<file path="config.mk">
export PLATFORM = asap7
export DESIGN_NAME = int_seq_ctrl
export DESIGN_NICKNAME = d
export VERILOG_FILES = /design/src/rtl/int_seq_ctrl.sv
export SDC_FILE = /design/constraint.sdc
export NUM_CORES = 1
export LEC_CHECK = 0
export BUFFER_PORTS_ARGS = -buffer_cell BUFx2_ASAP7_75t_R
export CAP_MARGIN = 30
export CELL_PAD_IN_SITES_DETAIL_PLACEMENT = 0
export CELL_PAD_IN_SITES_GLOBAL_PLACEMENT = 1
export CORE_UTILIZATION = 28
export CORNER = TC
export CTS_CLUSTER_DIAMETER = 8
export DETAILED_ROUTE_END_ITERATION = 10
export HOLD_SLACK_MARGIN = 2.0
export PLACE_DENSITY = 0.94
export SLEW_MARGIN = 5
export SYNTH_ARGS = -nofsm -noshare
export SYNTH_HDL_FRONTEND = slang
export SYNTH_SLANG_ARGS = --single-unit
</file>
<file path="constraint.sdc">
# times in ps, capacitances in fF
create_clock -name clk -period 305 [get_ports clk]
set_clock_uncertainty 5 [all_clocks]
set_input_delay 15.25 -clock clk [delete_from_list [all_inputs] [get_ports clk]]
set_output_delay 15.25 -clock clk [all_outputs]
set_load 0.5 [all_outputs]
</file>
<file path="src/rtl/int_seq_ctrl.sv">
// int_seq_ctrl: interrupt/reset sequencer for the 2A03 core.
// Picks RESET/NMI/BRK/IRQ at instruction boundaries, pushes PC and P, then loads PC from the vector.
//
// state  | meaning
// IDLE   | waiting for a pending event (RESET needs no boundary)
// PUSH_H | push PC high byte to 0x01SP
// PUSH_L | push PC low byte to 0x01SP
// PUSH_P | push status, B set only for BRK
// VEC_L  | read vector low byte into PCL
// VEC_H  | read vector high byte into PCH, set I, finish
module int_seq_ctrl (
    input  logic        clk,
    input  logic        rst,
    input  logic        boundary,
    input  logic        nmi_n,
    input  logic        irq_n,
    input  logic        brk_req,
    input  logic        i_flag,
    input  logic [7:0]  p_cur,
    input  logic [7:0]  pcl_cur,
    input  logic [7:0]  pch_cur,
    input  logic [7:0]  sp_in,
    input  logic [7:0]  mem_rdata,
    output logic [15:0] mem_addr,
    output logic [7:0]  mem_wdata,
    output logic        mem_we,
    output logic        sp_dec,
    output logic        load_pc_l,
    output logic        load_pc_h,
    output logic [7:0]  pcl_load_val,
    output logic [7:0]  pch_load_val,
    output logic        set_i,
    output logic        busy,
    output logic        int_done
);
    typedef enum logic [2:0] {IDLE, PUSH_H, PUSH_L, PUSH_P, VEC_L, VEC_H} state_t;
    typedef enum logic [1:0] {K_RES, K_NMI, K_BRK, K_IRQ} kind_t;

    state_t      state, state_nxt;
    kind_t       kind, kind_nxt;
    logic        res_pend, nmi_pend, nmi_q;
    logic        nmi_edge, irq_act, start;
    logic [15:0] vec_base;

    assign nmi_edge = nmi_q & ~nmi_n;
    assign irq_act  = ~irq_n & ~i_flag;
    assign start    = (state == IDLE) && (state_nxt != IDLE);

    always_ff @(posedge clk) begin
        // the NMI sampler keeps running through reset so a line held low across reset is not an edge
        nmi_q <= nmi_n;
        if (rst) begin
            state    <= IDLE;
            kind     <= K_RES;
            res_pend <= 1'b1;
            nmi_pend <= 1'b0;
        end else begin
            state <= state_nxt;
            kind  <= kind_nxt;
            if (start && kind_nxt == K_RES)
                res_pend <= 1'b0;
            if (nmi_edge)
                nmi_pend <= 1'b1;
            else if (start && kind_nxt == K_NMI)
                nmi_pend <= 1'b0;
        end
    end

    always_comb begin
        state_nxt = state;
        kind_nxt  = kind;
        case (state)
            IDLE: begin
                if (res_pend) begin
                    state_nxt = PUSH_H;
                    kind_nxt  = K_RES;
                end else if (boundary && nmi_pend) begin
                    state_nxt = PUSH_H;
                    kind_nxt  = K_NMI;
                end else if (boundary && brk_req) begin
                    state_nxt = PUSH_H;
                    kind_nxt  = K_BRK;
                end else if (boundary && irq_act) begin
                    state_nxt = PUSH_H;
                    kind_nxt  = K_IRQ;
                end
            end
            PUSH_H:  state_nxt = PUSH_L;
            PUSH_L:  state_nxt = PUSH_P;
            PUSH_P:  state_nxt = VEC_L;
            VEC_L:   state_nxt = VEC_H;
            default: state_nxt = IDLE;
        endcase
    end

    always_comb begin
        case (kind)
            K_NMI:   vec_base = 16'hFFFA;
            K_RES:   vec_base = 16'hFFFC;
            default: vec_base = 16'hFFFE;
        endcase
    end

    // outputs are forced quiet while rst is high, even though the state register only clears at the edge
    always_comb begin
        mem_addr     = 16'h0000;
        mem_wdata    = 8'h00;
        mem_we       = 1'b0;
        sp_dec       = 1'b0;
        load_pc_l    = 1'b0;
        load_pc_h    = 1'b0;
        pcl_load_val = 8'h00;
        pch_load_val = 8'h00;
        set_i        = 1'b0;
        busy         = 1'b0;
        int_done     = 1'b0;
        if (!rst) begin
            busy = (state != IDLE);
            case (state)
                PUSH_H, PUSH_L, PUSH_P: begin
                    mem_addr = {8'h01, sp_in};
                    sp_dec   = 1'b1;
                    mem_we   = (kind != K_RES);
                    if (state == PUSH_H)
                        mem_wdata = pch_cur;
                    else if (state == PUSH_L)
                        mem_wdata = pcl_cur;
                    else
                        mem_wdata = {p_cur[7:6], 1'b1, kind == K_BRK, p_cur[3:0]};
                end
                VEC_L: begin
                    mem_addr     = vec_base;
                    load_pc_l    = 1'b1;
                    pcl_load_val = mem_rdata;
                end
                VEC_H: begin
                    mem_addr     = {vec_base[15:1], 1'b1};
                    load_pc_h    = 1'b1;
                    pch_load_val = mem_rdata;
                    set_i        = 1'b1;
                    int_done     = 1'b1;
                end
                default: ;
            endcase
        end
    end
endmodule

</file>
==> results of run 1 <==
==> critical path: stages (launching register included) <==
cell and delay, ps:
DFFHQNx1 61, BUFx3 31, NAND2x2 23, NOR2x1 36, AO22x1 37, OA21x2 23
BUFx2 19
==> layer usage <==
layer	track usage [%]	routed length, µm
M2	10.8	123
M3	10.6	158
M4	3.07	50
M5	3.43	48
M6	0	0
M7	0	0
==> how the worst max path moves through the flow <==
stage | startpoint | depth (start not counted) | to | slack (ps)
after CTS | state[0]$_SDFF_PP0_ | 4 | mem_wdata[1] | 2
after global placement | state[0]$_SDFF_PP0_ | 4 | mem_wdata[1] | 47
after global routing | state[2]$_SDFF_PP0_ | 5 | mem_wdata[4] | 1
after detailed placement | state[0]$_SDFF_PP0_ | 4 | mem_wdata[1] | 46
after floorplan | state[2]$_SDFF_PP0_ | 4 | mem_wdata[0] | 91
final | state[0]$_SDFF_PP0_ | 6 | mem_wdata[4] | 15
==> what timing repair did <==
| action | in CTS | in global routing |
|---|---|---|
| hold buffers | 3 | 0 |
| resized for setup | 0 | 1 |
| setup endpoints to repair | 0 | 8 |
| setup buffers | 0 | 3 |
| endpoints found under the hold margin | 3 | 0 |
==> synthesized netlist by cell type (2+ instances only) <==
master	n	share of area [%]
AO21x1	15	9.9
NOR2x1	4	2.6
AND3x1	22	15
NAND2x1	2	1.3
BUFx2	11	6.1
AND2x2	3	2.0
OAI21x1	2	1.8
OA21x2	14	11
OR2x2	8	5.3
AND4x1	2	1.5
BUFx6f	4	4.4
INVx1	6	2.0
OA211x2	9	7.9
DFFHQNx1	8	18
==> cell families (layout without fill, tap and decap cells) <==
| kind of cell | count (synthesis) | after routing | share of synthesized area (%) |
|---|---|---|---|
| flops | 8 | 8 | 17.7 |
| simple gates | 46 | 46 | 31.7 |
| buf+inv | 25 | 112 | 16.3 |
| compound gates | 43 | 43 | 34.3 |
==> area by class of cell <==
cell class	instances	area share [%]
multi-input combinational	89	42.1
clock buffer	3	1.06
tap	50	7.05
sequential	8	11.3
timing repair buffer	101	36.4
inverter	8	2.11
==> flip-flops by register name, summed over array words and instances, names as in the netlist <==
| register | count |
|---|---|
| state | 3 |
| kind | 2 |
| res_pend | 1 |
| nmi_pend | 1 |
| nmi_q | 1 |
==> power by group through the flow <==
stage	combinational, µW	clock (µW)	sequential (µW)
after detailed placement	71.1	0	39.7
after CTS	71.7	20.6	38.8
after global placement	70.7	0	39.6
after global routing	77.4	21.6	39.1
final	73.4	20.4	38.9
after floorplan	51.1	0	39.6
==> metrics by stage <==
| stage | cells | util, % | total power (µW) | cell area, µm² |
|---|---|---|---|---|
| after global routing | 259 | 45.0 | 138 | 20.7 |
| after detailed placement | 250 | 43.5 | 111 | 20.0 |
| after floorplan | 122 | - | 90.8 | 13.2 |
| after global placement | 250 | 43.5 | 110 | 20.0 |
| after CTS | 256 | 44.4 | 131 | 20.4 |
| final | 259 | 45.0 | 133 | 20.7 |
==> metrics.yaml, run 1 <==
clock_network:
  htree_num_levels: 1
  cts_tree: "done"
  cts_buffers: 3
  path_clk_slew_ps: 16
  numClockSinks: 8
  root_buffer: "BUFx2"
  clk_latency_ps: 37
  cts_buffer_depth: 2
sta:
  setup_tns_ps: 0
  slew_violations: 0
  hold_ws_ps: 7.51
  setup_slack_ps: 14.6
  min_period_ps: 290
  worstMarginPinSlew_ps: 73.3
  finalHoldViolations: 0
  finalCritPeriodShare_pct: 95.2
  fmax_mhz: 3440
  maxSlewHeadroom_pct: 77.1
  rsz0062_at_grt: "false"
  finalSetupViolCount: 0
synth:
  synthArstFlopShare_pct: 0
  syn_nets: 169
  ys.flop_type: "DFFHQNx1"
  ys_ff_latch: 8
  synthCells: 122
  yosysSeqAreaShare_pct: 17.7
  synth.avg_cell_area_um2: 0.108
  syn_area_um2: 13.2
  synth.distinct_cells: 26
  yosys_warnings: 1
floorplan:
  rows: 25
  core_um2: 45.9
  io_pins: 94
  die-area_um2: 78.6
  fp.dieW_um: 8.87
  start_util_pct: 28.8
  chipHeight_um: 8.87
routing:
  firstDrtPassIters: 2
  ant_nets: 0
  wl_um: 380
  wl_per_cell_um: 1.47
  first_iter_violations: 12
  drc: 0
  avgViaCountPerCell: 5.60
  vias: 1451
finish:
  mostFrequentLayoutCells: "97 x BUFx2, 22 x AND3x1, 15 x AO21x1"
  multi_input_area_um2: 8.72
  syn_to_final_growth_pct: 56.6
  drive_above_1_share_pct: 70.3
  layout_commonest_cell: "BUFx2"
  regArea_um2: 2.33
  num_antenna_cells: 0
  fillers: 275
  num-nets-final: 258
power:
  power_density_nw_per_um2: 6410
  p_int_uw: 86.9
  peakVddDrop_mv: 1.56
  switchingPower_uw: 45.8
  clockPowerShare_pct: 15.4
  p_comb_share_pct: 55.3
  p_leak_uw: 0.0214
  switching_share_pct: 34.5
  seqPwrFrac_pct: 29.3
critical_path:
  r2r-start: "state[0]$_SDFF_PP0_"
  crit_type: "flip-flop to output port"
  reg2reg_to: "kind[0]$_SDFF_PP0_"
  path_max_fanout: 8
  worstRegToRegCells: 4
  critPathRequiredTime_ps: 285
  crit_path_end_kind: "output port"
  worstSetupStartpointType: "flip-flop"
  rrSetupSlack_ps: 81
  cp_data_arrival_time_ps: 270
grt:
  first_global_vias: 1376
  grt_use_total_pct: 5.67
  gr-total-overflow: 0
  grt_max_degree: 34
  grt_pass1_wl_um: 580
place:
  pre_cts_slack_ps: 45.7
  place_congestion: 0.483
  hpwl_um: 314
  io_buffer_count: 91
job:
  cap_violations: 0
hold_path:
  holdCritStartpoint: "rst"
  hold_path_end: "nmi_pend$_SDFFE_PP0P_"
  hold_path_class: "input pin to flip-flop"
  whs_path_depth: 3
status:
  outcome: "completed"
Power figures use the tool's default switching activity.
==> run 2: changes to the inputs <==
- CORE_ASPECT_RATIO: not set -> 1.5
==> metrics.yaml, run 2 (synthesis gave the netlist of run 1 again) <==
routing:
  wl_m2_um: 120  # was 123 µm
  drc: 0  # unchanged
  ant_nets: 0  # unchanged
  wl_um: 381  # was 380 µm
  wl_per_cell_um: 1.43  # was 1.47 µm
  first_iter_violations: 6  # was 12
  firstDrtPassIters: 2  # unchanged
  avgViaCountPerCell: 5.30  # was 5.60
  wl_m3_um: 161  # was 158 µm
  vias: 1409  # was 1451
  wl_m4_um: 47  # was 50 µm
place:
  io_buffer_count: 91  # unchanged
  hpwl_um: 326  # was 314 µm
  place_congestion: 0.480  # was 0.483
floorplan:
  io_pins: 94  # unchanged
  fp.dieW_um: 7.61  # was 8.87 µm
  core_um2: 45.1  # was 45.9 µm²
  rows: 30  # was 25
  start_util_pct: 29.3  # was 28.8%
  chipHeight_um: 10.4  # was 8.87 µm
  die-area_um2: 79.2  # was 78.6 µm²
grt:
  first_global_vias: 1410  # was 1376
  grt_use_total_pct: 5.69  # was 5.67%
  gr-total-overflow: 0  # unchanged
  grt_max_degree: 34  # unchanged
  grt_pass1_wl_um: 603  # was 580 µm
clock_network:
  path_clk_slew_ps: 15  # was 16 ps
  htree_num_levels: 1  # unchanged
  root_buffer: "BUFx2"  # unchanged
  numClockSinks: 8  # unchanged
  post_cts_resized: 0  # unchanged
  clk_latency_ps: 37  # about the same
  cts_tree: "done"  # unchanged
  cts_buffer_depth: 2  # unchanged
  postCtsSetupRepairBufs: 0  # unchanged
  cts_buffers: 3  # unchanged
finish:
  layout_commonest_cell: "BUFx2"  # unchanged
  largestRegisters: "state: 3 flops, kind: 2 flops"  # unchanged
  largest-register: "state"  # unchanged
  regArea_um2: 2.33  # unchanged
  multi_input_area_um2: 8.72  # unchanged
  largest_reg_flops: 3  # unchanged
  drive_above_1_share_pct: 69.4  # was 70.3%
  num_antenna_cells: 0  # unchanged
  fillers: 274  # was 275
  num-nets-final: 255  # was 258
  mostFrequentLayoutCells: "97 x BUFx2, 22 x AND3x1, 15 x AO21x1"  # unchanged
  syn_to_final_growth_pct: 56.7  # was 56.6%
sta:
  hold_ws_ps: 8.46  # was 7.51 ps
  worstMarginPinSlew_ps: 73.8  # was 73.3 ps
  setup_tns_ps: 0  # unchanged
  fmax_mhz: 3430  # was 3440 MHz
  finalHoldViolations: 0  # unchanged
  slew_violations: 0  # unchanged
  maxSlewHeadroom_pct: 76.9  # was 77.1%
  min_period_ps: 291  # was 290 ps
  rsz0062_at_grt: "false"  # unchanged
  finalSetupViolCount: 0  # unchanged
  finalCritPeriodShare_pct: 95.5  # was 95.2%
critical_path:
  worstSetupStartpointType: "flip-flop"  # unchanged
  crit_path_end_kind: "output port"  # unchanged
  critPathSlowestCell: "DFFHQNx1"  # unchanged
  critPathRequiredTime_ps: 285  # about the same
  cp_data_arrival_time_ps: 271  # was 270 ps
  crit_family: "compound AO/OA/AOI/OAI gates"  # was flip-flops
  path_max_fanout: 19  # was 8
  cp_num_cells: 4  # was 6
  crit_type: "flip-flop to output port"  # unchanged
  critPathBufInv: 2  # unchanged
  worstRegToRegCells: 3  # was 4
  cp_common_cell: "OA211x2"
  max_stage_delay_ps: 74  # was 61 ps
  crit_chain: "INVx1, OA211x2, OA211x2, BUFx2"  # was BUFx3, NAND2x2, NOR2x1, AO22x1, OA21x2, BUFx2
power:
  p_leak_uw: 0.0209  # was 0.0214 µW
  power_uw: 130  # was 133 µW
  peakVddDrop_mv: 2.60  # was 1.56 mV
  power_density_nw_per_um2: 6270  # was 6410 nW/µm²
job:
  cap_violations: 0  # unchanged
hold_path:
  whs_path_depth: 3  # unchanged
  hold_path_class: "input pin to flip-flop"  # unchanged
status:
  outcome: "completed"  # unchanged
## run 2: changes by cell type in the layout (fill, tap and decap cells not counted)
cell	delta
BUFx3	-3
INVx1	+1
INVx2	-1
## run 2: layer usage
metal  global-route usage (%)  up-vias  share of wire, %
M7                          0        -                 0
M6                          0        0                 0
M5                       4.90        0                13
M4                       2.54       53                12
M3                       10.5      102                42
M2                       10.2      660                31
M1                          -      594                 -
## run 2: area by class of cell
type                       instances  area share (%)
clock buffer                       3            1.06
timing repair buffer              98            35.1
inverter                           8            2.04
tap                               60            8.45
multi-input combinational         89            42.1
sequential                         8            11.3
## run 2: worst min-delay path, stage by stage
cell,delay [ps]
BUFx2,13
BUFx2,22
NOR2x1,13
## run 2: path summary, 6_finish.rpt
check	to	start	slack, ps
worst max-delay path	mem_wdata[3]	state[0]$_SDFF_PP0_	14
worst min-delay path	nmi_pend$_SDFFE_PP0P_	rst	8
worst max register to register	kind[0]$_SDFF_PP0_	state[2]$_SDFF_PP0_	82
worst min register to register	res_pend$_SDFFE_PP1P_	res_pend$_SDFFE_PP1P_	52
## run 2: timing repair
| item | 4_1_cts | 5_1_grt |
|---|---|---|
| endpoints found under the hold margin | 3 | 0 |
| hold buffers | 3 | 0 |
| setup endpoints to repair | 0 | 0 |
## run 2: stage by stage
stage / instance area (µm²) / utilization (%) / instances / worst slack (ps)
5_1_grt: 20.7 / 46.0 / 266 / 3.29
3_5_place_dp: 20.3 / 45.0 / 260 / 55.9
3_3_place_gp: 20.3 / 45.0 / 260 / 56.9
2_1_floorplan: 13.2 / - / 122 / 90.9
6_report: 20.7 / 46.0 / 266 / 13.8
4_1_cts: 20.7 / 46.0 / 266 / 12.5
## run 2: power by group
part / internal, µW / leakage (µW) / switching, µW / total, µW
registers: 35.3 / 0.00180 / 3.37 / 38.6
clock network: 10.1 / 0.000205 / 10.3 / 20.3
logic: 39.7 / 0.0189 / 31.1 / 70.9
==> run 3: changes to the inputs <==
- RECOVER_POWER: not set -> 50
==> metrics.yaml, run 3 (synthesis gave the netlist of run 1 again) <==
finish:
  fillers: 275  # was 274
  largestRegisters: "state: 3 flops, kind: 2 flops"  # unchanged
  postLayoutCoreUtil_pct: 45.9  # was 46.0%
  stdcell_area_um2: 20.7  # about the same
  mostFrequentLayoutCells: "98 x BUFx2, 22 x AND3x1, 15 x AO21x1"  # was 97 x BUFx2, 22 x AND3x1, 15 x AO21x1
  largest-register: "state"  # unchanged
  largest_reg_flops: 3  # unchanged
  num-nets-final: 255  # unchanged
  num_antenna_cells: 0  # unchanged
  syn_to_final_growth_pct: 56.6  # was 56.7%
  drive_above_1_share_pct: 69.4  # unchanged
  layout_commonest_cell: "BUFx2"  # unchanged
routing:
  drc: 0  # unchanged
  avgViaCountPerCell: 5.30  # unchanged
  wl_um: 380  # was 381 µm
  vias: 1409  # unchanged
  wl_per_cell_um: 1.43  # about the same
  ant_nets: 0  # unchanged
  first_iter_violations: 6  # unchanged
  firstDrtPassIters: 2  # unchanged
clock_network:
  numClockSinks: 8  # unchanged
  cts_tree: "done"  # unchanged
  clk_latency_ps: 37  # about the same
  htree_num_levels: 1  # unchanged
  cts_buffers: 3  # unchanged
  path_clk_slew_ps: 15  # about the same
  root_buffer: "BUFx2"  # unchanged
  cts_buffer_depth: 2  # unchanged
  post_cts_resized: 0  # unchanged
power:
  p_leak_uw: 0.0209  # about the same
  switching_share_pct: 34.5  # about the same
  seqPwrFrac_pct: 29.8  # about the same
  peakVddDrop_mv: 2.58  # was 2.60 mV
  p_int_uw: 84.9  # was 85.1 µW
  switchingPower_uw: 44.8  # about the same
  p_comb_share_pct: 54.5  # was 54.6%
  power_density_nw_per_um2: 6270  # about the same
  clockPowerShare_pct: 15.7  # about the same
sta:
  slew_violations: 0  # unchanged
  fmax_mhz: 3430  # unchanged
  min_period_ps: 291  # unchanged
  maxSlewHeadroom_pct: 76.9  # unchanged
  finalHoldViolations: 0  # unchanged
  finalSetupViolCount: 0  # unchanged
  rsz0062_at_grt: "false"  # unchanged
  worstMarginPinSlew_ps: 73.8  # unchanged
  finalCritPeriodShare_pct: 95.5  # unchanged
  setup_tns_ps: 0  # unchanged
floorplan:
  core_um2: 45.1  # unchanged
  fp.dieW_um: 7.61  # unchanged
  chipHeight_um: 10.4  # unchanged
  start_util_pct: 29.3  # unchanged
  rows: 30  # unchanged
  die-area_um2: 79.2  # unchanged
  io_pins: 94  # unchanged
grt:
  grt_pass1_wl_um: 603  # unchanged
  gr-usage-m4_pct: 2.54  # unchanged
  grt_use_total_pct: 5.69  # unchanged
  grt.busiest_layer: "M3"  # unchanged
  grt_max_degree: 34  # unchanged
  grtUsagem3_pct: 10.5  # unchanged
  gr-total-overflow: 0  # unchanged
  gr-usage-m2_pct: 10.2  # unchanged
  first_global_vias: 1410  # unchanged
critical_path:
  worstSetupStartpointType: "flip-flop"  # unchanged
  crit_path_end_kind: "output port"  # unchanged
  crit_type: "flip-flop to output port"  # unchanged
  critPathRequiredTime_ps: 285  # about the same
  cp_data_arrival_time_ps: 271  # about the same
  path_max_fanout: 19  # unchanged
job:
  cap_violations: 0  # unchanged
status:
  outcome: "completed"  # unchanged
hold_path:
  hold_path_class: "input pin to flip-flop"  # unchanged
place:
  hpwl_um: 326  # unchanged
  io_buffer_count: 91  # unchanged
  place_congestion: 0.480  # unchanged
  dpl_cell_area_um2: 20.3  # unchanged
==> run 3: layout make-up <==
class / count / area [µm²] / share of cell area [%]
sequential: 8 / 2.33 / 11.3
clock buffer: 3 / 0.219 / 1.06
tap: 60 / 1.75 / 8.46
inverter: 8 / 0.423 / 2.04
timing repair buffer: 98 / 7.25 / 35.0
multi-input combinational: 89 / 8.72 / 42.1
==> run 3: critical path: stages (launching register included) <==
cell and delay (ps):
DFFHQNx1 74, INVx1 26, OA211x2 59, OA211x2 52, BUFx2 20
==> run 3: power groups by stage <==
stage               clock (µW)  combinational, µW  sequential, µW
floorplan                    0               51.1            39.6
global placement             0               70.6            39.6
detailed placement           0               70.9            39.6
CTS                       20.8               71.6            38.7
global route              21.9               74.8            38.8
finish                    20.3               70.7            38.6
==> run 3: path summary, 6_finish.rpt <==
| kind | startpoint | cells after the start | slack (ps) | endpoint |
|---|---|---|---|---|
| setup / recovery | state[0]$_SDFF_PP0_ | 4 | 14 | mem_wdata[3] |
| hold / removal | rst | 3 | 8 | nmi_pend$_SDFFE_PP0P_ |
| setup reg to reg | state[1]$_SDFF_PP0_ | 4 | 74 | kind[0]$_SDFF_PP0_ |
| hold reg to reg | res_pend$_SDFFE_PP1P_ | 1 | 52 | res_pend$_SDFFE_PP1P_ |
==> run 3: stage by stage <==
stage	cells	hold WS [ps]	setup WS (ps)	power, µW
2_1_floorplan	122	-0.356	90.9	90.8
3_3_place_gp	260	17.2	56.9	110
3_5_place_dp	260	17.3	55.9	111
4_1_cts	266	7.13	12.5	131
5_1_grt	266	6.92	2.84	135
6_report	266	8.46	13.8	130
==> run 3: routing by layer <==
layer / routed length (µm) / share of wire [%] / vias up
M2: 120 / 32 / 660
M4: 47 / 12 / 53
M1: - / - / 594
M5: 51 / 13 / 0
M6: 0 / 0 / 0
M3: 161 / 42 / 102
M7: 0 / 0 / -
==> run 3: timing repair <==
item / 4_1_cts / 5_1_grt
endpoints found under the hold margin: 3 / 0
setup buffers: 0 / 0
hold buffers: 3 / 0
